Note: the PDK is modified. The flow below ran on ASAP7 with modified .lib files, in which the cells' delays, pin capacitances and power were randomly rescaled. The results are therefore not those of the original ASAP7. The other PDK files (.lef, .gds, wire RC) are unchanged.

==> src/rtl/imem_arbiter.sv <==
// Two-way instruction-memory port arbiter: fetch (IF) has fixed priority, the
// loader (LD) is protected from starvation; each side has a one-entry response slot.
module imem_arbiter #(
    parameter int ADDR_WIDTH   = 32,
    parameter int DATA_WIDTH   = 32,
    parameter int STARVE_LIMIT = 4
) (
    input  logic                  clk,
    input  logic                  rst,
    input  logic                  if_req_valid,
    input  logic [ADDR_WIDTH-1:0] if_req_addr,
    output logic                  if_req_ready,
    input  logic                  if_flush,
    output logic                  if_rsp_valid,
    output logic [DATA_WIDTH-1:0] if_rsp_data,
    input  logic                  if_rsp_ready,
    input  logic                  ld_hold,
    input  logic                  ld_req_valid,
    input  logic                  ld_req_we,
    input  logic [ADDR_WIDTH-1:0] ld_req_addr,
    input  logic [DATA_WIDTH-1:0] ld_req_wdata,
    output logic                  ld_req_ready,
    output logic                  ld_rsp_valid,
    output logic [DATA_WIDTH-1:0] ld_rsp_data,
    input  logic                  ld_rsp_ready,
    output logic [ADDR_WIDTH-3:0] mem_addr,
    output logic                  mem_we,
    output logic [DATA_WIDTH-1:0] mem_wdata,
    input  logic [DATA_WIDTH-1:0] mem_rdata
);
    localparam int CW = $clog2(STARVE_LIMIT + 1);
    localparam logic [CW-1:0] LIMIT = CW'(STARVE_LIMIT);

    logic                  if_elig, ld_elig, grant_if, grant_ld;
    logic                  if_rsp_valid_q, if_rsp_valid_d;
    logic [DATA_WIDTH-1:0] if_rsp_data_q, if_rsp_data_d;
    logic                  ld_rsp_valid_q, ld_rsp_valid_d;
    logic [DATA_WIDTH-1:0] ld_rsp_data_q, ld_rsp_data_d;
    logic [CW-1:0]         starve_cnt_q, starve_cnt_d;
    logic                  unused_addr_lsbs;

    assign unused_addr_lsbs = ^{if_req_addr[1:0], ld_req_addr[1:0]};

    // Grants are gated by rst so nothing, in particular no write, reaches the RAM in reset.
    always_comb begin
        if_elig  = !rst && if_req_valid && !if_flush && !ld_hold &&
                   (!if_rsp_valid_q || if_rsp_ready);
        ld_elig  = !rst && ld_req_valid && (!ld_rsp_valid_q || ld_rsp_ready);
        grant_ld = ld_elig && (!if_elig || (starve_cnt_q >= LIMIT));
        grant_if = if_elig && !grant_ld;
    end

    always_comb begin
        if_rsp_valid_d = if_rsp_valid_q;
        if_rsp_data_d  = if_rsp_data_q;
        if (if_flush) begin
            if_rsp_valid_d = 1'b0;
        end else if (grant_if) begin
            if_rsp_valid_d = 1'b1;
            if_rsp_data_d  = mem_rdata;
        end else if (if_rsp_ready) begin
            if_rsp_valid_d = 1'b0;
        end

        ld_rsp_valid_d = ld_rsp_valid_q;
        ld_rsp_data_d  = ld_rsp_data_q;
        if (grant_ld) begin
            ld_rsp_valid_d = 1'b1;
            ld_rsp_data_d  = ld_req_we ? ld_req_wdata : mem_rdata;
        end else if (ld_rsp_ready) begin
            ld_rsp_valid_d = 1'b0;
        end

        // Counts consecutive cycles LD was eligible but lost to IF; saturates at the limit.
        starve_cnt_d = starve_cnt_q;
        if (grant_ld || !ld_req_valid) begin
            starve_cnt_d = '0;
        end else if (ld_elig && (starve_cnt_q < LIMIT)) begin
            starve_cnt_d = starve_cnt_q + CW'(1);
        end
    end

    always_ff @(posedge clk) begin
        if (rst) begin
            if_rsp_valid_q <= 1'b0;
            if_rsp_data_q  <= '0;
            ld_rsp_valid_q <= 1'b0;
            ld_rsp_data_q  <= '0;
            starve_cnt_q   <= '0;
        end else begin
            if_rsp_valid_q <= if_rsp_valid_d;
            if_rsp_data_q  <= if_rsp_data_d;
            ld_rsp_valid_q <= ld_rsp_valid_d;
            ld_rsp_data_q  <= ld_rsp_data_d;
            starve_cnt_q   <= starve_cnt_d;
        end
    end

    always_comb begin
        if_req_ready = grant_if;
        ld_req_ready = grant_ld;
        mem_we       = grant_ld && ld_req_we;
        mem_addr     = '0;
        mem_wdata    = '0;
        if (!rst) begin
            mem_addr  = grant_ld ? ld_req_addr[ADDR_WIDTH-1:2] : if_req_addr[ADDR_WIDTH-1:2];
            mem_wdata = ld_req_wdata;
        end
        if_rsp_valid = !rst && if_rsp_valid_q;
        if_rsp_data  = rst ? '0 : if_rsp_data_q;
        ld_rsp_valid = !rst && ld_rsp_valid_q;
        ld_rsp_data  = rst ? '0 : ld_rsp_data_q;
    end
endmodule
==> config.mk <==
export PLATFORM = asap7
export DESIGN_NAME = imem_arbiter
export DESIGN_NICKNAME = d
export VERILOG_FILES = /design/src/rtl/imem_arbiter.sv
export SDC_FILE = /design/constraint.sdc
export NUM_CORES = 1
export LEC_CHECK = 0
export ABC_AREA = 1
export BUFFER_PORTS_ARGS = -buffer_cell BUFx2_ASAP7_75t_R
export CAP_MARGIN = 20
export CORE_MARGIN = 1
export CORE_UTILIZATION = 51
export CORNER = TC
export CTS_BUF_LIST = BUFx4_ASAP7_75t_R
export CTS_CLUSTER_SIZE = 8
export DETAILED_ROUTE_END_ITERATION = 12
export GPL_ROUTABILITY_DRIVEN = 1
export PLACE_DENSITY = 0.95
export SLEW_MARGIN = 20
export SYNTH_ARGS = -nofsm -noshare
export SYNTH_HDL_FRONTEND = slang
export SYNTH_SLANG_ARGS = --single-unit
export TC_NLDM_LIB_FILES = /design/modified/asap7sc7p5t_AO_RVT_TT_nldm_211120.lib /design/modified/asap7sc7p5t_INVBUF_RVT_TT_nldm_220122.lib /design/modified/asap7sc7p5t_OA_RVT_TT_nldm_211120.lib /design/modified/asap7sc7p5t_SIMPLE_RVT_TT_nldm_211120.lib /design/modified/asap7sc7p5t_SEQ_RVT_TT_nldm_220123.lib
==> constraint.sdc <==
# times in ps, capacitances in fF
create_clock -name clk -period 460 [get_ports clk]
set_input_delay 23 -clock clk [delete_from_list [all_inputs] [get_ports clk]]
set_output_delay 23 -clock clk [all_outputs]
set_load 1 [all_outputs]
==> asap7_excerpts/config.mk <==
# Some lines of asap7/config.mk
# A value set with ?= is a default, which the design's own settings replace.
export DONT_USE_CELLS          = *x1p*_ASAP7* *xp*_ASAP7*
export DONT_USE_CELLS          += SDF* ICG*
export IO_PLACER_H             ?= M4
export IO_PLACER_V             ?= M5
export MIN_ROUTING_LAYER       ?= M2
export MIN_CLK_ROUTING_LAYER   ?= M4
export MAX_ROUTING_LAYER       ?= M7
==> asap7_excerpts/tech.lef <==
# Some lines of asap7/lef/asap7_tech_1x_201209.lef
LAYER M2
  TYPE ROUTING ;
  DIRECTION HORIZONTAL ;
  WIDTH 0.018 ;
  PITCH 0.045 0.036 ;
END M2
LAYER M3
  TYPE ROUTING ;
  DIRECTION VERTICAL ;
  PITCH 0.036 ;
  WIDTH 0.018 ;
END M3
LAYER M4
  TYPE ROUTING ;
  DIRECTION HORIZONTAL ;
  PITCH 0.048 ;
  WIDTH 0.024 ;
END M4
LAYER M5
  TYPE ROUTING ;
  DIRECTION VERTICAL ;
  PITCH 0.048 ;
  WIDTH 0.024 ;
END M5
LAYER M6
  TYPE ROUTING ;
  DIRECTION HORIZONTAL ;
  PITCH 0.064 ;
  WIDTH 0.032 ;
END M6
LAYER M7
  TYPE ROUTING ;
  DIRECTION VERTICAL ;
  PITCH 0.064 ;
  WIDTH 0.032 ;
  TYPE ROUTING ;
  DIRECTION VERTICAL ;
END M7
# Some lines of asap7/lef/asap7sc7p5t_28_R_1x_220121a.lef
SITE asap7sc7p5t
  CLASS CORE ;
  SIZE 0.054 BY 0.270 ;
END asap7sc7p5t
==> asap7_excerpts/setRC.tcl <==
# Some lines of asap7/setRC.tcl
# Resistance in kohm and capacitance in fF, per um of wire. Final timing uses extracted values instead.
set_layer_rc -layer M2 -resistance 4.62311E-02 -capacitance 1.84542E-01
set_layer_rc -layer M3 -resistance 3.63251E-02 -capacitance 1.53955E-01
set_layer_rc -layer M4 -resistance 2.03083E-02 -capacitance 1.89434E-01
set_layer_rc -layer M5 -resistance 1.93005E-02 -capacitance 1.71593E-01
set_layer_rc -layer M6 -resistance 1.18619E-02 -capacitance 1.76146E-01
set_layer_rc -layer M7 -resistance 1.25311E-02 -capacitance 1.47030E-01
set_wire_rc -signal -resistance 3.23151E-02 -capacitance 1.73323E-01
set_wire_rc -clock -resistance 5.13971E-02 -capacitance 1.44549E-01
==> asap7_excerpts/modified/cells.lib <==
/* modified .lib (not the original values) */
/* An excerpt, not the whole library; the values are the modified ones that the flow read. It holds,
   for a selection of cell families, the type with the most instances after synthesis (run 1). Some
   cells of the worst setup path after layout (run 1) are included. Some of that path's arcs have
   their delay table, with only the index points near the path's slews and loads. The other tables
   are samples, cut to their first index points. All files have the units and conditions of the
   first. Other cells, attributes and tables are omitted. */
/* /design/modified/asap7sc7p5t_AO_RVT_TT_nldm_211120.lib (modified) */
library (asap7sc7p5t_AO_RVT_TT_nldm_211120) {
  delay_model : table_lookup;
  capacitive_load_unit (1,ff);
  leakage_power_unit : "1pW";
  time_unit : "1ps";
  voltage_unit : "1V";
  nom_voltage : 0.7;
  lu_table_template (delay_template_7x7_x1) {
    variable_1 : input_net_transition;
    variable_2 : total_output_net_capacitance;
  }
  power_lut_template (power_template_7x7_x1) {
    variable_1 : input_transition_time;
    variable_2 : total_output_net_capacitance;
  }
  cell (AOI21x1_ASAP7_75t_R) {
    area : 0.11664;
    leakage_power () {
      value : 104.106;
    }
    pin (Y) {
      direction : output;
      function : "(!A1 * !B) + (!A2 * !B)";
      timing () {
        related_pin : "A2";
        timing_sense : negative_unate;
        timing_type : combinational;
        cell_rise (delay_template_7x7_x1) {
          index_1 ("20, 40");
          index_2 ("0.36, 0.72, 1.44, 2.88");
          values ( \
            "20.0753, 22.7272, 27.6432, 36.7357", \
            "25.2356, 28.459, 34.3833, 44.8205" \
          );
        }
      }
      internal_power () {
        related_pin : "B";
        when : "(!A1 * !A2)";
        rise_power (power_template_7x7_x1) {
          index_1 ("5, 10");
          index_2 ("0.36, 0.72");
          values ( \
            "0.192779, 0.195779", \
            "0.188413, 0.192144" \
          );
        }
      }
    }
    pin (A1) {
      direction : input;
      capacitance : 0.979018;
    }
    pin (A2) {
      direction : input;
      capacitance : 0.847694;
    }
    pin (B) {
      direction : input;
      capacitance : 0.998246;
    }
  }
}
/* /design/modified/asap7sc7p5t_INVBUF_RVT_TT_nldm_220122.lib (modified) */
library (asap7sc7p5t_INVBUF_RVT_TT_nldm_211120) {
  lu_table_template (delay_template_7x7_x1) {
    variable_1 : input_net_transition;
    variable_2 : total_output_net_capacitance;
  }
  cell (BUFx2_ASAP7_75t_R) {
    area : 0.0729;
    leakage_power () {
      value : 211.46;
    }
    pin (Y) {
      direction : output;
      function : "A";
    }
    pin (A) {
      direction : input;
      capacitance : 0.571679;
    }
  }
  cell (BUFx6f_ASAP7_75t_R) {
    area : 0.1458;
    pin (Y) {
      direction : output;
      function : "A";
      timing () {
        related_pin : "A";
        timing_sense : positive_unate;
        timing_type : combinational;
        cell_fall (delay_template_7x7_x1) {
          index_1 ("20, 40");
          index_2 ("2.88, 5.76, 11.52, 23.04");
          values ( \
            "29.1267, 32.1661, 37.328, 46.5145", \
            "37.365, 40.5552, 45.8964, 55.1583" \
          );
        }
      }
    }
    pin (A) {
      direction : input;
      capacitance : 1.28707;
    }
  }
  cell (INVx1_ASAP7_75t_R) {
    area : 0.04374;
    leakage_power () {
      value : 42.4618;
    }
    pin (Y) {
      direction : output;
      function : "!A";
      timing () {
        related_pin : "A";
        timing_sense : negative_unate;
        timing_type : combinational;
        cell_rise (delay_template_7x7_x1) {
          index_1 ("5, 10, 20");
          index_2 ("0.72, 1.44, 2.88");
          values ( \
            "8.08137, 11.5143, 18.2233", \
            "10.1783, 13.5906, 20.2561", \
            "13.564, 17.8643, 24.7626" \
          );
        }
      }
    }
    pin (A) {
      direction : input;
      capacitance : 0.458747;
    }
  }
}
/* /design/modified/asap7sc7p5t_OA_RVT_TT_nldm_211120.lib (modified) */
library (asap7sc7p5t_OA_RVT_TT_nldm_211120) {
  lu_table_template (delay_template_7x7_x1) {
    variable_1 : input_net_transition;
    variable_2 : total_output_net_capacitance;
  }
  power_lut_template (power_template_7x7_x1) {
    variable_1 : input_transition_time;
    variable_2 : total_output_net_capacitance;
  }
  cell (OAI21x1_ASAP7_75t_R) {
    area : 0.11664;
    leakage_power () {
      value : 189.115;
    }
    pin (Y) {
      direction : output;
      function : "(!A1 * !A2) + (!B)";
      timing () {
        related_pin : "A2";
        timing_sense : negative_unate;
        timing_type : combinational;
        cell_fall (delay_template_7x7_x1) {
          index_1 ("20, 40, 80");
          index_2 ("0.72, 1.44, 2.88");
          values ( \
            "16.2339, 19.7072, 26.0645", \
            "20.5307, 24.7264, 32.0842", \
            "26.1381, 31.7531, 41.0023" \
          );
        }
      }
      internal_power () {
        related_pin : "B";
        when : "(!A1 * A2)";
        rise_power (power_template_7x7_x1) {
          index_1 ("5, 10");
          index_2 ("0.72, 1.44, 2.88");
          values ( \
            "0.258412, 0.261188, 0.265647", \
            "0.250885, 0.255912, 0.257739" \
          );
        }
      }
    }
    pin (A1) {
      direction : input;
      capacitance : 1.14577;
    }
    pin (A2) {
      direction : input;
      capacitance : 0.981072;
    }
    pin (B) {
      direction : input;
      capacitance : 1.28821;
    }
  }
}
/* /design/modified/asap7sc7p5t_SIMPLE_RVT_TT_nldm_211120.lib (modified) */
library (asap7sc7p5t_SIMPLE_RVT_TT_nldm_211120) {
  lu_table_template (delay_template_7x7_x1) {
    variable_1 : input_net_transition;
    variable_2 : total_output_net_capacitance;
  }
  cell (AND2x2_ASAP7_75t_R) {
    area : 0.08748;
    leakage_power () {
      value : 248.645;
    }
    pin (Y) {
      direction : output;
      function : "(A * B)";
      timing () {
        related_pin : "A";
        timing_sense : positive_unate;
        timing_type : combinational;
        cell_rise (delay_template_7x7_x1) {
          index_1 ("5, 10, 20");
          index_2 ("1.44, 2.88, 5.76");
          values ( \
            "21.5838, 25.5638, 32.4787", \
            "22.9292, 26.8972, 33.8388", \
            "25.4934, 29.4546, 36.3784" \
          );
        }
      }
    }
    pin (A) {
      direction : input;
      capacitance : 0.372161;
    }
    pin (B) {
      direction : input;
      capacitance : 0.405268;
    }
  }
  cell (NOR2x1_ASAP7_75t_R) {
    area : 0.08748;
    leakage_power () {
      value : 75.4978;
    }
    pin (Y) {
      direction : output;
      function : "(!A * !B)";
      timing () {
        related_pin : "A";
        timing_sense : negative_unate;
        timing_type : combinational;
        cell_rise (delay_template_7x7_x1) {
          index_1 ("5, 10, 20");
          index_2 ("0.72, 1.44, 2.88");
          values ( \
            "15.6685, 20.4051, 29.7361", \
            "18.2069, 22.9809, 32.3605", \
            "22.2372, 27.5494, 36.9793" \
          );
        }
      }
    }
    pin (A) {
      direction : input;
      capacitance : 0.801088;
    }
    pin (B) {
      direction : input;
      capacitance : 0.813744;
    }
  }
  cell (OR3x1_ASAP7_75t_R) {
    area : 0.08748;
    leakage_power () {
      value : 142.253;
    }
    pin (Y) {
      direction : output;
      function : "(A) + (B) + (C)";
      timing () {
        related_pin : "C";
        timing_sense : positive_unate;
        timing_type : combinational;
        cell_fall (delay_template_7x7_x1) {
          index_1 ("10, 20, 40");
          index_2 ("1.44, 2.88, 5.76");
          values ( \
            "39.5317, 46.7314, 59.149", \
            "42.0527, 49.2227, 61.6808", \
            "46.5579, 53.7775, 66.2006" \
          );
        }
      }
    }
    pin (A) {
      direction : input;
      capacitance : 0.437717;
    }
    pin (B) {
      direction : input;
      capacitance : 0.409266;
    }
    pin (C) {
      direction : input;
      capacitance : 0.409478;
    }
  }
  cell (XNOR2x2_ASAP7_75t_R) {
    area : 0.16038;
    leakage_power () {
      value : 357.171;
    }
    pin (Y) {
      direction : output;
      function : "(A * B) + (!A * !B)";
      timing () {
        related_pin : "A";
        timing_sense : positive_unate;
        timing_type : combinational;
        when : "B";
        cell_rise (delay_template_7x7_x1) {
          index_1 ("5, 10, 20");
          index_2 ("1.44, 2.88, 5.76");
          values ( \
            "30.1645, 35.2553, 43.9976", \
            "31.755, 36.845, 45.5891", \
            "34.8517, 39.9249, 48.6365" \
          );
        }
      }
    }
    pin (A) {
      direction : input;
      capacitance : 0.972655;
    }
    pin (B) {
      direction : input;
      capacitance : 0.940348;
    }
  }
}
/* /design/modified/asap7sc7p5t_SEQ_RVT_TT_nldm_220123.lib (modified) */
library (asap7sc7p5t_SEQ_RVT_TT_nldm_220123) {
  lu_table_template (delay_template_7x7) {
    variable_1 : input_net_transition;
    variable_2 : total_output_net_capacitance;
  }
  power_lut_template (passive_power_template_7x1) {
    variable_1 : input_transition_time;
  }
  cell (DFFHQNx1_ASAP7_75t_R) {
    area : 0.2916;
    leakage_power () {
      value : 259.603;
    }
    pin (QN) {
      direction : output;
      function : "IQN";
      timing () {
        related_pin : "CLK";
        timing_sense : non_unate;
        timing_type : rising_edge;
        cell_rise (delay_template_7x7) {
          index_1 ("10, 20, 40, 80");
          index_2 ("1.44, 2.88, 5.76");
          values ( \
            "91.4674, 105.042, 127.794", \
            "97.0415, 110.614, 133.369", \
            "106.281, 119.863, 142.61", \
            "118.982, 132.573, 155.328" \
          );
        }
      }
    }
    pin (CLK) {
      direction : input;
      capacitance : 0.507968;
      internal_power () {
        when : "(!D * !QN)";
        fall_power (passive_power_template_7x1) {
          index_1 ("5, 10");
          values ( \
            "0.424639, 0.4221" \
          );
        }
      }
    }
    pin (D) {
      direction : input;
      capacitance : 0.59794;
    }
    ff (IQN,IQNN) {
      clocked_on : "CLK";
      next_state : "!D";
    }
  }
}
# results with the modified .lib
# Word level (Yosys, flattened, before mapping)
# Cells that the tools add are included.
# word_totals
reg_bits	69
output_inout_bits	131
word_cells	48
# classes
addsub	1
magnitude_cmp	2
n_mux	10
bitwise	1
reduce_logical	29
# ops
cell	n
32-bit 2-to-1 mux	4
30-bit 2-to-1 mux	2
1-bit logical AND	12
1-bit zero test	8
1-bit logical OR	4
1-bit 2-to-1 mux	4
2-bit nonzero test	2
2-bit OR reduction	2
3-bit by 1-bit adder with 3-bit output, second input constant	1
3-bit >= comparator, second input constant	1
3-bit < comparator, second input constant	1
2-bit AND reduction	1
1-bit inverter	1

# Longest topological paths before layout
# Gate-level depths: netlist (run 1).
# depth
ltp_word	11
depth_mapped	8

# Worst setup path before layout (run 1)
# No wires, ideal clock.
# synth_path
path_kind	register -> register
start	reg if_rsp_valid_q
end	reg if_rsp_data_q[23]
arrival_ps	296.1
required_ps	425.1
slack_ps	129.0
path_stages_with_launch	8
path_buffers	2
period_less_slack_ps	331.0
path_cell_list	DFFHQNx1 > OR2x2 > AND3x1 > OAI21x1 > BUFx6f > BUFx2 > AND2x2 > NOR2x1
# synth_via
elab_chain_len	9
# synth_rtl
element	line_no	source
start: declaration	35	logic if_rsp_valid_q, if_rsp_valid_d;
start signal: assignment	91	if_rsp_valid_q <= if_rsp_valid_d;
1-bit zero test (*)	47	(!if_rsp_valid_q || if_rsp_ready);
1-bit logical OR (*)	47	
1-bit logical AND (*)	46	if_elig = !rst && if_req_valid && !if_flush && !ld_hold &&
1-bit zero test	49	grant_ld = ld_elig && (!if_elig || (starve_cnt_q >= LIMIT));
1-bit logical OR	49	
1-bit logical AND	49	
1-bit zero test	50	grant_if = if_elig && !grant_ld;
1-bit logical AND (*)	50	
2-bit AND reduction (no line) (*)	--	
end signal: assignment	92	if_rsp_data_q <= if_rsp_data_d;
end: declaration	36	logic [DATA_WIDTH-1:0] if_rsp_data_q, if_rsp_data_d;
# Mark *: on every way between the ends. The rest lies on a longest branch, timed or not.
# A chain may end at the register's enable or synchronous reset.

# Final worst setup path (run 1)
# layout_path
start	reg ld_rsp_valid_q
end	out mem_addr[12]
# layout_via
elab_chain_len	6
# layout_rtl
element	line_no	source
start: declaration	37	logic ld_rsp_valid_q, ld_rsp_valid_d;
start signal: assignment	93	ld_rsp_valid_q <= ld_rsp_valid_d;
1-bit zero test	48	ld_elig = !rst && ld_req_valid && (!ld_rsp_valid_q || ld_rsp_ready);
1-bit logical OR	48	
1-bit logical AND	48	
1-bit logical AND	49	
30-bit 2-to-1 mux	106	mem_addr = grant_ld ? ld_req_addr[ADDR_WIDTH-1:2] : if_req_addr[ADDR_WIDTH-1:2];
30-bit 2-to-1 mux	105	if (!rst) begin
end: declaration	26	output logic [ADDR_WIDTH-3:0] mem_addr,
# No other way between the ends.

# Use of the excerpt's cells after synthesis (run 1)
# synth_cells_by_type
cell	n	area_um2
NOR2x1	105	9.185
AND2x2	98	8.573
OAI21x1	97	11.314
AOI21x1	96	11.197
DFFHQNx1	69	20.120
INVx1	67	2.931
OR3x1	63	5.511
BUFx2	41	2.989
BUFx6f	9	1.312
XNOR2x2	1	0.160
types not in the excerpt (11)	21	3.076
all cells	667	76.370

# Cell delays on the worst setup path of the routed design (run 1)
# With extracted wires. A load is pins plus wire; the timer also models wire resistance, so a delay can differ from the table's value at that load.
# layout_path_start
path_kind	register -> output
launch_clk_at_ps	92.7
# layout_arcs
cell	arc	edge_in_out	input_wire_delay_ps	input_slew_ps	load_fF	arc_delay_ps	t_out_ps
DFFHQNx1	CLK -> QN	rise -> rise	0.0	35.7	1.83	107.9	200.6
OAI21x1	A2 -> Y	rise -> fall	0.1	48.4	1.37	25.7	226.5
BUFx6f	A -> Y	fall -> fall	0.1	28.4	10.27	39.2	265.8
BUFx24	A -> Y	fall -> fall	0.8	24.6	23.76	45.7	312.2
OR3x1	C -> Y	fall -> fall	8.4	37.1	1.48	46.0	366.7
AOI21x1	A2 -> Y	fall -> rise	0.3	21.3	1.21	26.4	393.4
BUFx3	A -> Y	rise -> rise	0.2	73.9	1.20	42.7	436.3
# layout_path_end
arrival_ps	436.3
required_ps	437.0
slack_ps	0.7

# results with the modified .lib
==> results.toml, run 1 <==
[floorplan]
initial_core_util_pct = 51.5
ios = 268
die_w_um = 14.2
rows = 45
die_height_um = 14.2
core_area_um2 = 148
die-area_um2 = 203

[yosys]
ys_types = 21
ys_seq_area_share_pct = 26.3
syn_nets = 804
netlist_top_cells_area = "DFFHQNx1, OAI21x1, AOI21x1, NOR2x1, AND2x2"
synthesis.area_um2 = 76.4
synth_area_leader_cell = "DFFHQNx1"
synthCells = 667
syn_area_per_cell_um2 = 0.114
yosys_warnings = 1
yosysTopAreaCellShare_pct = 26.3
ys_ff_latch = 69

[sta]
fmax_mhz = 2180
setup_viol = 0
hold_viol_final = 0
skew_ps = 5.45
fin_crit_sh_pct = 99.9
tightest_slew_ps = 257
rsz0062_at_grt = "true"
period_needed_ps = 459
maxSlewViolCount = 0
timing.slew.headroom_pct = 19.8

[clock_network]
clkTransAtPathRegs_ps = 36
cts_tree = "built"
ctsHtreeMaxLevel = 3
clock-root-buffer = "BUFx4"
cts_sinks = 69
cts_buffers = 9
clock_latency_ps = 93
cts_buffer_depth = 2

[job]
max-cap-violations = 0

[critical_path]
end_kind = "output pin"
startpoint_type = "flop"
worst-path-max-fanout = 29
path_cells = "OAI21x1 -> BUFx6f -> BUFx24 -> OR3x1 -> AOI21x1 -> BUFx3"
cpPeakStageDelay_ps = 108
worstPathArrival_ps = 436
cpMaxStageDelayCell = "DFFHQNx1"
worst-setup-path-type = "flop to output pin"
required_ps = 437

[power]
swShare_pct = 41.4
pwr-share-seq_pct = 37.1
clkPwrFrac_pct = 29.3
p_sw_mw = 0.158
ir_worst_vdd_mv = 1.40
power_frac_comb_pct = 33.6
p_per_area_mw_per_mm2 = 3560
intPower_mw = 0.223
leakage_nw = 134
total_power_mw = 0.381

[status]
outcome = "finished, final reports clean"

[finish]
drive_gt1_share_pct = 51.4
final_common_cell = "BUFx2"
final_core_util_pct = 72.2
diodes = 0
syn_to_final_growth_pct = 40.2
nets = 1156
instances_no_fill = 1114
layout_common_cells = "BUFx2, NOR2x1, AND2x2"

[global_route]
m3_usage_pct = 25.7
overflow = 0
grt_util_m4_pct = 5.67
grt_pass1_vias = 7007
grt_max_degree = 80
grt_pass1_wl_um = 3210
use_m2_pct = 24.0
grt_usage_pct = 12.3
grt.busiest_layer = "M3"

[placed_design]
dpl.hpwl_um = 1320
gp_congestion = 0.557
dp_cells = 969
io_buffer_count = 263

[hold_path]
hp-class = "input port to flop"

[detailed_routing]
dr_total_vias = 7157
wl_per_cell_um = 1.94
drt_first_pass_iters = 4
postRouteAntennaNets = 0
drc_errors = 0
routed_wl_um = 2160
viasPerCell = 6.42
drt_iter0_drc = 145
## worst max-delay path: cells and delay by family, from the launching register on
family / cells / cell delay, ps
buffers and inverters: 3 / 128
flip-flops: 1 / 108
AO/OA/AOI/OAI: 2 / 52
AND/OR/NAND/NOR: 1 / 46
## Yosys cell counts, drive strengths merged
cell type  number
AOI21          96
DFFHQN         69
AND2           99
INV            68
AND3            1
OA21            1
AO21            1
OAI21          97
AND4            1
XNOR2           1
OR2             2
OR3            63
BUF            62
XOR2            1
NOR2          105
## through the flow
| step | cell area, um2 | TNS [ps] | hold WS, ps | setup slack, ps |
|---|---|---|---|---|
| after floorplan | 76.4 | 0 | 36.2 | 129 |
| after global placement | 93.4 | 0 | 69.4 | 65.1 |
| after detailed placement | 93.4 | 0 | 70.6 | 61.9 |
| after CTS | 105 | 0 | 1.24 | 0.358 |
| after global routing | 107 | -286 | 1.46 | -16.1 |
| final | 107 | 0 | 4.55 | 0.655 |
## layer usage
metal / up-vias / part of all wire, % / routed length [um]
M1: 2842 / - / -
M2: 3597 / 30 / 659
M3: 577 / 48 / 1050
M4: 141 / 15 / 318
M5: 0 / 6.3 / 136
M6: 0 / 0 / 0
M7: - / 0 / 0
## flip-flops by register name, summed over array words and instances (netlist names)
register and count:
if_rsp_data_q 32, if_rsp_valid_q 1, ld_rsp_valid_q 1, ld_rsp_data_q 32, starve_cnt_q 3
## repair_timing
action / in CTS / in global routing
setup buffers: 4 / 4
endpoints found under the hold margin: 69 / 0
setup endpoints to repair: 33 / 32
pin swaps: 2 / 4
cloned: 3 / 7
hold buffers: 111 / 0
resized for setup: 18 / 32
## area by class of cell
class | count | area (um2)
Timing Repair Buffer | 402 | 31.9
Sequential cell | 69 | 20.1
Fill cell | 620 | 41.2
Inverter | 68 | 3.02
Tap cell | 90 | 2.62
Multi-Input combinational cell | 469 | 46.9
Clock buffer | 9 | 0.919
Clock inverter | 7 | 1.49
## power groups by stage
stage / sequential [mW] / clock [mW] / combinational, mW
6_report: 0.142 / 0.112 / 0.128
5_1_grt: 0.142 / 0.118 / 0.134
4_1_cts: 0.141 / 0.114 / 0.122
3_5_place_dp: 0.148 / 0 / 0.108
3_3_place_gp: 0.147 / 0 / 0.107
2_1_floorplan: 0.147 / 0 / 0.0766
## cell families (layout without fill, tap and decap cells)
group	Yosys count	count (layout)	synth area share, %
AOI/OAI and AO/OA	195	195	29.7
buffers and inverters	130	486	12.4
xor gates and xnor gates	2	2	0.420
DFF	69	69	26.3
and+or+nand+nor	271	272	31.1
## final timing paths
| check | startpoint | endpoint | slack (ps) | cells past startpoint |
|---|---|---|---|---|
| worst max-delay path | ld_rsp_valid_q | mem_addr[12] | 0.7 | 6 |
| worst min-delay path | mem_rdata[3] | ld_rsp_data_q[3] | 5 | 5 |
| worst max register to register | if_rsp_valid_q | ld_rsp_data_q[23] | 53 | 6 |
| worst min register to register | if_rsp_data_q[2] | if_rsp_data_q[2] | 108 | 2 |
(Power assumes the default switching activity.)
==> run 2, diff against run 1 <==
- PLACE_DENSITY: 0.95 -> 0.86
# results with the modified .lib
==> run 2 against run 1 <==
  * Register-to-register slack improved by 7 ps
  * Final cell count increased by 0.36%
  * Critical endpoint is now mem_addr[19]
  * Global-route usage decreased by 0.63 points
  * Combinational power about the same
==> results.toml, run 2 (synthesized netlist as in run 1, its figures left out) <==
[status]
outcome = "finished, final reports clean"

[critical_path]
required_ps = 437
r2r_end = "ld_rsp_data_q[31]"
r2r_cells = 6
worst-path-max-fanout = 22
cpPeakStageDelay_ps = 98
worstPathArrival_ps = 426
path_cells = "OR2x2 -> AND4x2 -> BUFx12f -> OR3x1 -> AOI21x1 -> BUFx2"
r2r_setup_slack_ps = 60
crit_path_start = "if_rsp_valid_q"
cp.depth = 6
r2r-start = "if_rsp_valid_q"
path_delay_family = "simple AND/OR/NAND/NOR gates"
worst-setup-path-type = "flop to output pin"
cp-endpoint = "mem_addr[19]"
cpMaxStageDelayCell = "DFFHQNx1"
startpoint_type = "flop"
critPathBufInv = 2
end_kind = "output pin"

[power]
p_per_area_mw_per_mm2 = 3450
total_power_mw = 0.367
leakage_nw = 131
ir_worst_vdd_mv = 1.75

[clock_network]
cts_tree = "built"
ctsHtreeMaxLevel = 3
cts_buffer_depth = 2
clock-root-buffer = "BUFx4"
clkTransAtPathRegs_ps = 34
cts_sinks = 69
cts_buffers = 9
clock_latency_ps = 91

[finish]
drive_gt1_share_pct = 51.5
layout_common_cells = "BUFx2, NOR2x1, AND2x2"
diodes = 0
final_core_util_pct = 71.6
final_common_cell = "BUFx2"
reg_top3 = "if_rsp_data_q x32, ld_rsp_data_q x32, starve_cnt_q x3"
nFillCells = 702
syn_to_final_growth_pct = 39.0
instances_no_fill = 1118
nets = 1160

[global_route]
grt_usage_pct = 11.7
overflow = 0
grt_pass1_vias = 6715
grt_pass1_wl_um = 3060
grt_max_degree = 67

[sta]
layout_setup_ws_ps = 10.7
hold_slack_ps = 4.06
timing.slew.headroom_pct = 25.7
hold_viol_final = 0
tightest_slew_ps = 238
setup_viol = 0
maxSlewViolCount = 0
fin_crit_sh_pct = 97.7
period_needed_ps = 449
skew_ps = 5.94
rsz0062_at_grt = "true"
fmax_mhz = 2230

[detailed_routing]
dr_total_vias = 7057
viasPerCell = 6.31
drt_iter0_drc = 206
wl_m3_um = 947
routed_wl_um = 1990
postRouteAntennaNets = 0
wl_per_cell_um = 1.78
wl_m2_um = 625
drc_errors = 0
drt_first_pass_iters = 3
wl_m4_um = 279

[floorplan]
ios = 268
initial_core_util_pct = 51.5
rows = 45
die_height_um = 14.2
die-area_um2 = 203
die_w_um = 14.2
core_area_um2 = 148

[job]
max-cap-violations = 0

[placed_design]
dpl.hpwl_um = 1280
io_buffer_count = 263
gp_congestion = 0.579
dp_slack_ps = 58.4
dp_cells = 972

[hold_path]
hp-class = "input port to flop"
[run 2: where the power goes]
group	total [mW]	leakage, nW	switching (mW)	internal (mW)
Clock	0.100	2.37	0.0727	0.0273
Sequential	0.142	17.3	0.00396	0.138
Combinational	0.125	111	0.0712	0.0537
[run 2: repair_timing]
| item | 4_1_cts | 5_1_grt |
|---|---|---|
| resized for setup | 16 | 33 |
| endpoints found under the hold margin | 69 | 8 |
| hold buffers | 111 | 8 |
| pin swaps | 2 | 2 |
| endpoints found under the setup margin | 33 | 32 |
| gates cloned | 4 | 3 |
| setup buffers | 2 | 2 |
[run 2: metrics by stage]
stage,setup TNS [ps],instance area [um2]
6_report,0,106
5_1_grt,-123,106
4_1_cts,-1.53,104
3_5_place_dp,0,93.4
3_3_place_gp,0,93.4
2_1_floorplan,0,76.4
[run 2: cell type report]
class | instances | area [um2] | area share [%]
clock inverters | 7 | 0.860 | 0.810
multi-input cells | 469 | 47.0 | 44.2
inverters | 68 | 3.02 | 2.84
well taps | 90 | 2.62 | 2.47
clock buffers | 9 | 0.919 | 0.865
repair buffers | 406 | 31.7 | 29.8
flip-flops and latches | 69 | 20.1 | 18.9
[run 2: worst min-delay path by stage]
stage                  start           endpoint  cells past startpoint
3_5_place_dp   mem_rdata[27]  if_rsp_data_q[27]                      3
2_1_floorplan  mem_rdata[10]  if_rsp_data_q[10]                      2
6_report        mem_rdata[4]   ld_rsp_data_q[4]                      5
5_1_grt         mem_rdata[6]   ld_rsp_data_q[6]                      5
4_1_cts        mem_rdata[22]  ld_rsp_data_q[22]                      5
3_3_place_gp   mem_rdata[27]  if_rsp_data_q[27]                      3
[run 2: worst min-delay path: stages]
cell	delay, ps
BUFx2	20
BUFx2	28
AOI21x1	17
OR3x1	21
AOI21x1	15
[run 2: per-layer routing]
layer / vias to the layer above / global-route usage [%] / part of all wire [%]
M4: 152 / 5.31 / 14
M5: 0 / 4.77 / 7.0
M3: 508 / 23.7 / 48
M1: 2850 / - / -
M2: 3547 / 23.4 / 31
M7: - / 0 / 0
M6: 0 / 0 / 0
